$ cat config.mk
export PLATFORM = ihp-sg13g2
export DESIGN_NAME = uart_rx_fifo_param
export DESIGN_NICKNAME = d
export VERILOG_FILES = /design/src/rtl/uart_rx_fifo_param.sv
export SDC_FILE = /design/constraint.sdc
export NUM_CORES = 1
export LEC_CHECK = 0
export CAP_MARGIN = 15
export CORE_MARGIN = 20
export CORE_UTILIZATION = 25
export CTS_CLUSTER_SIZE = 8
export DETAILED_ROUTE_END_ITERATION = 12
export DONT_BUFFER_PORTS = 1
export SLEW_MARGIN = 40
export SYNTH_ARGS = -nofsm -noshare
export SYNTH_HDL_FRONTEND = slang
export SYNTH_SLANG_ARGS = --single-unit
$ cat constraint.sdc
create_clock -name pclk -period 1.8 [get_ports pclk]
set_clock_uncertainty 0.1 [all_clocks]
set_input_delay 0.27 -clock pclk [delete_from_list [all_inputs] [get_ports pclk]]
set_output_delay 0.27 -clock pclk [all_outputs]
set_load 0.005 [all_outputs]
$ cat src/rtl/uart_rx_fifo_param.sv
// uart_rx_fifo_param: oversampling UART receiver with show-ahead RX FIFO, sticky overrun and level IRQ.
// Optional parity checking is compiled in when UART_RX_PARITY_EN is defined.
module uart_rx_fifo_param #(
    parameter int DATA_BITS  = 8,
    parameter int OVERSAMPLE = 16,
    parameter int DIV_W      = 16,
    parameter int FIFO_DEPTH = 16
) (
    input  logic                              pclk,
    input  logic                              prst,
    input  logic [DIV_W-1:0]                  baud_div,
    input  logic                              stop2,
    input  logic                              parity_en,
    input  logic                              parity_odd,
    input  logic [$clog2(FIFO_DEPTH+1)-1:0]   irq_level,
    input  logic                              rx,
    input  logic                              rd_en,
    output logic [DATA_BITS+1:0]              rd_data,
    output logic                              rd_valid,
    output logic [$clog2(FIFO_DEPTH+1)-1:0]   fifo_count,
    output logic                              overrun,
    input  logic                              clr_ovr,
    output logic                              baud_tick,
    output logic                              uart_irq
);
    localparam int CW = $clog2(FIFO_DEPTH+1);
    localparam int AW = $clog2(FIFO_DEPTH);
    localparam int SW = $clog2(OVERSAMPLE);
    localparam int BW = $clog2(DATA_BITS);
`ifdef UART_RX_PARITY_EN
    typedef enum logic [2:0] {IDLE, START, DATA, PARITY, STOP} state_t;
`else
    typedef enum logic [2:0] {IDLE, START, DATA, STOP} state_t;
    logic unused_cfg;
    assign unused_cfg = parity_en ^ parity_odd;
`endif
    state_t state, state_n;
    logic rx_m, rx_s;
    logic [DIV_W-1:0] div_cnt, div_lim;
    logic [SW-1:0] s_cnt, s_n;
    logic [BW-1:0] bit_cnt, bit_n;
    logic [DATA_BITS-1:0] shreg, sh_n;
    logic perr, perr_n, ferr, ferr_n, stop_idx, stop_n, push, push_n;
    logic [DATA_BITS+1:0] mem [FIFO_DEPTH];
    logic [AW-1:0] wr_ptr, rd_ptr;
    logic do_pop, do_push, full;

    // two-flop synchroniser for the asynchronous serial input, idles high
    always_ff @(posedge pclk) begin
        if (prst) {rx_s, rx_m} <= 2'b11;
        else {rx_s, rx_m} <= {rx_m, rx};
    end

    // free-running divider; the new baud_div is latched only on reload
    always_ff @(posedge pclk) begin
        if (prst) begin
            div_cnt   <= '0;
            div_lim   <= '0;
            baud_tick <= 1'b0;
        end else if (div_cnt == div_lim) begin
            div_cnt   <= '0;
            div_lim   <= baud_div;
            baud_tick <= 1'b1;
        end else begin
            div_cnt   <= div_cnt + 1'b1;
            baud_tick <= 1'b0;
        end
    end

    // receiver state register; reset abandons any frame in flight
    always_ff @(posedge pclk) begin
        if (prst) begin
            state    <= IDLE;
            s_cnt    <= '0;
            bit_cnt  <= '0;
            shreg    <= '0;
            perr     <= 1'b0;
            ferr     <= 1'b0;
            stop_idx <= 1'b0;
            push     <= 1'b0;
        end else begin
            state    <= state_n;
            s_cnt    <= s_n;
            bit_cnt  <= bit_n;
            shreg    <= sh_n;
            perr     <= perr_n;
            ferr     <= ferr_n;
            stop_idx <= stop_n;
            push     <= push_n;
        end
    end

    // next-state: start qualified at half bit, later bits sampled mid-bit every OVERSAMPLE ticks
    always_comb begin
        state_n = state;
        s_n     = s_cnt;
        bit_n   = bit_cnt;
        sh_n    = shreg;
        perr_n  = perr;
        ferr_n  = ferr;
        stop_n  = stop_idx;
        push_n  = 1'b0;
        if (baud_tick) begin
            s_n = s_cnt + 1'b1;
            case (state)
                IDLE: begin
                    s_n = '0;
                    if (!rx_s) state_n = START;
                end
                START: if (s_cnt == SW'(OVERSAMPLE/2-1)) begin
                    s_n     = '0;
                    bit_n   = '0;
                    perr_n  = 1'b0;
                    ferr_n  = 1'b0;
                    state_n = rx_s ? IDLE : DATA;
                end
                DATA: if (s_cnt == SW'(OVERSAMPLE-1)) begin
                    s_n    = '0;
                    sh_n   = {rx_s, shreg[DATA_BITS-1:1]};
                    bit_n  = bit_cnt + 1'b1;
                    stop_n = 1'b0;
`ifdef UART_RX_PARITY_EN
                    if (bit_cnt == BW'(DATA_BITS-1)) state_n = parity_en ? PARITY : STOP;
`else
                    if (bit_cnt == BW'(DATA_BITS-1)) state_n = STOP;
`endif
                end
`ifdef UART_RX_PARITY_EN
                PARITY: if (s_cnt == SW'(OVERSAMPLE-1)) begin
                    s_n     = '0;
                    perr_n  = (^shreg ^ rx_s) != parity_odd;
                    state_n = STOP;
                end
`endif
                STOP: if (s_cnt == SW'(OVERSAMPLE-1)) begin
                    s_n    = '0;
                    ferr_n = ferr | ~rx_s;
                    stop_n = 1'b1;
                    if (stop_idx == stop2) begin
                        push_n  = 1'b1;
                        state_n = IDLE;
                    end
                end
                default: state_n = IDLE;
            endcase
        end
    end

    assign full     = fifo_count == CW'(FIFO_DEPTH);
    assign do_pop   = rd_en && rd_valid;
    assign do_push  = push && (!full || do_pop);
    assign rd_valid = fifo_count != '0;
    assign rd_data  = rd_valid ? mem[rd_ptr] : '0;
    assign uart_irq = (fifo_count >= irq_level && irq_level != '0) || overrun;

    // FIFO storage needs no reset; unread entries are masked by rd_valid
    always_ff @(posedge pclk) begin
        if (do_push) mem[wr_ptr] <= {perr, ferr, shreg};
    end

    // FIFO pointers, occupancy and sticky overrun (set wins over clear)
    always_ff @(posedge pclk) begin
        if (prst) begin
            wr_ptr     <= '0;
            rd_ptr     <= '0;
            fifo_count <= '0;
            overrun    <= 1'b0;
        end else begin
            wr_ptr     <= do_push ? wr_ptr + 1'b1 : wr_ptr;
            rd_ptr     <= do_pop ? rd_ptr + 1'b1 : rd_ptr;
            fifo_count <= fifo_count + CW'(do_push) - CW'(do_pop);
            overrun    <= (push && !do_push) ? 1'b1 : clr_ovr ? 1'b0 : overrun;
        end
    end
endmodule
### Word-level counts from Yosys, hierarchy flattened

Memories as Yosys holds them, arrays and structs flattened. A register that Yosys moved wholly into a read port is not among the register bits.
Cells that the tools add are included.

* input port bits: 29
* ROM bits: 0
* bits in latches: 0
* output and inout port bits: 19
* word-level logic and storage cells: 97
* register bits after elaboration: 70
* memories kept: 1
* bits in writable memories: 144

* bitwise logic cells: 5
* multiply operators: 0
* reduce and logical (&&, ||, !) cells: 23
* magnitude comparators: 1
* $add $sub $neg: 7
* shifts and indexed selects: 0
* mux-type cells: 29
* eq/ne operators: 15
* divide/modulo/power cells: 0

Memory list
* mem: words 16, bits a word 9, read ports 1, clocked after Yosys merged registers in 1, write ports 1, line 44 `logic [DATA_BITS+1:0] mem [FIFO_DEPTH];`

Operators with widths (number)
* 3-bit two-way mux: 8
* 16-bit by 1-bit adder with 16-bit output, second input constant: 1
* 16-bit == test: 1
* 4-bit two-way mux: 4
* 4-bit by 1-bit adder with 4-bit output, second input constant: 3
* 2-bit != test, second input constant: 6
* 3-bit one-hot mux with 4 select lines: 1
* 4-bit one-hot mux with 3 select lines: 1
* 4-bit AND reduction: 3
* 1-bit two-way mux: 10
* 10-bit two-way mux: 1
* 5-bit nonzero test: 2
* 2-bit nonzero test: 4
* 7-bit AND reduction: 1
* 3-bit by 2-bit == test with 1-bit output, second input constant: 2
* 3-bit one-hot mux with 2 select lines: 1
* 5-bit by 1-bit adder with 5-bit output: 1
* 5-bit == test, second input constant: 1
* 5-bit >= comparator: 1
* 5-bit by 1-bit subtractor with 5-bit output: 1
* 4-bit by 3-bit == test with 1-bit output, second input constant: 1
* 4-bit == test, second input constant: 1
* 1-bit logical AND: 4
* 1-bit NOT: 4
* 13 further kinds: 17

### Depth between registers and ports, before layout

* depth after elaboration: 7
* depth in mapped cells: 9
* mapped depth without buffers: 5

### Worst setup path before layout

No wires, ideal clock.

* path type: register to output
* start point: register (tool-made name)
* end point: output rd_data[5]
* required time: 1.430 ns
* arrival time: 1.043 ns
* buffers on the path: 2
* path slack: 0.387 ns
* cell stages (with the launch flop): 7
* cells stage by stage: dfrbpq_1 buf_2 buf_2 mux4_1 nor2b_1 a21oi_1 o21ai_1

RTL lines
* end, declared: line 18 `output logic [DATA_BITS+1:0] rd_data,`

==> impl_metrics.tcl <==
set metrics [dict create \
    status "finished, final reports clean" \
    end_kind "output pin" \
    cp_slowest_cell "mux4_1" \
    grt_pass1_vias 6914 \
    viasPerCell 5.58 \
    final_core_util_pct 29.9 \
    cp.depth 6 \
    syn_inst 852 \
    grt_pass1_wl_mm 46.5 \
    avgSynthCellArea_um2 22.3 \
    r2r-start "div_cnt[0]" \
    fin_nets 1157 \
    clockPowerShare_pct 32.0 \
    cts_tree "built" \
    switching_share_pct 17.6 \
    num_antenna_cells 0 \
    core_um2 75000 \
    slew_violations 0 \
    r2r_cells 7 \
    p_seq_share_pct 56.5 \
    rsz0062_at_grt "yes" \
    synthFlopType "dfrbpq_1" \
    cts_buffer_depth 3 \
    worst_pin_slew_ns 0.350 \
    crit_arrival_ns 1.34 \
    report.final.hold_viol_count 0 \
    n_tap_cell 0 \
    whs_ns 0.0932 \
    crit_fanout 8 \
    rows 72 \
    yosysTopAreaCell "dfrbpq_1" \
    vdd_drop_max_uv 8020 \
    required_ns 1.43 \
    yosysSeqAreaShare_pct 55.9 \
    p_int_mw 10.1 \
    fin_crit_ns 1.71 \
    cts-root-buf "buf_8" \
    start_util_pct 25.4 \
    yosysTopAreaCellShare_pct 55.9 \
    combPwrFrac_pct 11.5 \
    p_sw_mw 2.15 \
    critPathMaxStageDelay_ns 0.23 \
    fill_cells 4804 \
    setup_viol 0 \
    synthTopCellsByArea "dfrbpq_1, mux2_1, mux4_1" \
    h-tree-depth 2 \
    ys_ff_latch 217 \
    timing.rr.end "div_lim[5]" \
    critPathKind "flop to output pin" \
    post-route-drc-count 0 \
    yosysUniqueCellTypes 35 \
    ant_nets 0 \
    cellPowerDensity_nw_per_um2 545 \
    cap_violations 0 \
    regArea_um2 10600 \
    grt_max_degree 55 \
    dp_hpwl_mm 22.1 \
    synth_area_um2 19000 \
    fmax_mhz 585 \
    cts_sinks 217 \
    fin_crit_sh_pct 94.9 \
    startpoint_type "flop" \
    clock_latency_ns 0.31 \
    cpLargestDelayFamily "buffers and inverters" \
    area_growth_pct 17.8 \
    drtIter0Drc 168 \
    vias 6297 \
    yosysWarnings 1 \
    placed_area_um2 20400 \
    totalWireLength_mm 29.9 \
    grt_overflow 0 \
    slew_headroom_pct 86.0 \
    drive_above_1_share_pct 7.18 \
    first_pass_iters 4 \
    crit_path_end "rd_data[6]" \
    fin_area_um2 22400 \
    chipHeight_um 316 \
    r2r_slack_ns 0.22 \
    grt_usage_pct 3.89 \
    clk_pin_slew_worst_paths_ns 0.03 \
    antenna_found_initial 0 \
    dieWidth_um 316 \
    worstHoldPathType "primary input to flop" \
    multi_input_area_um2 7490 \
    numCtsBuffers 33 \
    path_buf_inv 2 \
    fanout_violations 0 \
    gp_congestion 0.484 \
    path_cells "buf_4 -> buf_8 -> mux4_1 -> nor2b_1 -> a21oi_1 -> o21ai_1" \
    avgRoutedWirePerCell_um 26.5 \
    leakage_nw 3410 \
    pin_count 48 \
    die_area_um2 99800 \
    portBuffers 0 \
]
==> kinds of logic (layout without fill, tap and decap cells) <==
kind of cell | Yosys count | in the layout | share of synthesized area (%)
other | 2 | 218 | 0.0763
AO/OA/AOI/OAI | 79 | 79 | 3.89
XOR/XNOR | 45 | 45 | 3.43
AND/OR/NAND/NOR | 216 | 216 | 9.75
buffers and inverters | 100 | 160 | 4.81
multiplexers | 193 | 193 | 22.2
flip-flops | 217 | 217 | 55.9
==> state kept, by name (all words and copies together), names as in the netlist, 2 cells and up, named ones only <==
register	count
mem	144
div_cnt	16
div_lim	16
shreg	8
fifo_count	5
rd_ptr	4
s_cnt	4
wr_ptr	4
bit_cnt	3
state	2
==> per-layer routing <==
metal	wire [µm]	vias to the layer above	global-route usage, %
Metal2	16000	2765	9.06
Metal5	4	-	0
Metal3	13800	32	6.71
Metal4	102	2	0
Metal1	-	3498	-
==> cell usage after synthesis (7+ instances only) <==
| cell | number |
|---|---|
| a21oi_1 | 44 |
| buf_1 | 40 |
| buf_2 | 25 |
| buf_4 | 11 |
| dfrbpq_1 | 217 |
| inv_1 | 18 |
| mux2_1 | 157 |
| mux4_1 | 36 |
| nand2_1 | 73 |
| nand2b_1 | 21 |
| nand3_1 | 18 |
| nand4_1 | 9 |
| nor2_1 | 45 |
| nor2b_1 | 15 |
| nor3_1 | 7 |
| o21ai_1 | 27 |
| xnor2_1 | 25 |
| xor2_1 | 20 |
==> metrics by stage <==
step / setup slack, ns / TNS, ns / power (mW) / cells
3_3_place_gp: 0.125 / 0 / 8.17 / 1059
5_1_grt: -0.0308 / -0.100 / 12.6 / 1128
2_1_floorplan: 0.387 / 0 / 7.95 / 1068
6_report: 0.0915 / 0 / 12.2 / 1128
3_5_place_dp: 0.142 / 0 / 8.19 / 1059
4_1_cts: 0.0105 / 0 / 12.3 / 1115
==> layout by cell type (no fill, tap or decap), types with 20 or more instances in the layout <==
cell type,netlist,layout
buf_16,0,30
tiehi,1,217
mux2_1,157,157
xor2_1,20,20
a21oi_1,44,42
o21ai_1,27,27
xnor2_1,25,25
nand2b_1,21,21
nor2_1,45,45
dfrbpq_1,217,214
nand2_1,73,72
buf_1,40,56
mux4_1,36,36
==> how the worst min path moves through the flow <==
| stage | start | end | slack (ns) | cells after the start |
|---|---|---|---|---|
| 2_1_floorplan | rx_m | rx_s | 0.17 | 1 |
| 3_3_place_gp | rx_m | rx_s | 0.18 | 1 |
| 3_5_place_dp | rx_m | rx_s | 0.18 | 1 |
| 4_1_cts | prst | div_cnt[15] | 0.07 | 2 |
| 5_1_grt | prst | div_cnt[15] | 0.07 | 2 |
| 6_report | rd_en | fifo_count[0] | 0.09 | 3 |
==> timing repair <==
item                                   4_1_cts  5_1_grt
gates resized for setup                      8        9
setup buffers                                2        4
cloned                                       0        0
pin swaps                                    1        7
setup endpoints to repair                    9        9
endpoints found under the hold margin       57        0
hold buffers                                19        0
==> power by group through the flow <==
stage | clock network [mW] | logic [mW] | registers [mW]
4_1_cts | 3.98 | 1.39 | 6.90
3_3_place_gp | 0 | 1.22 | 6.95
3_5_place_dp | 0 | 1.24 | 6.95
2_1_floorplan | 0 | 1.05 | 6.90
5_1_grt | 4.16 | 1.54 | 6.91
6_report | 3.91 | 1.41 | 6.89
==> worst reg2reg max path, stage delays in order (launching register included) <==
cell and delay (ns):
dfrbpq_1 0.25, xnor2_1 0.12, nand4_1 0.13, nor4_1 0.27, buf_1 0.21, buf_1 0.19, nand2_1 0.10, a21oi_1 0.07
==> layout make-up <==
| cell class | instances | share of cell area (%) |
|---|---|---|
| Clock buffer | 34 | 6.40 |
| Sequential cell | 217 | 47.5 |
| Inverter | 18 | 0.437 |
| Tie cell | 218 | 7.06 |
| Timing Repair Buffer | 107 | 5.19 |
| Multi-Input combinational cell | 533 | 33.4 |
| Clock inverter | 1 | 0.0243 |
Note: power is estimated with default switching activity, not from simulation.
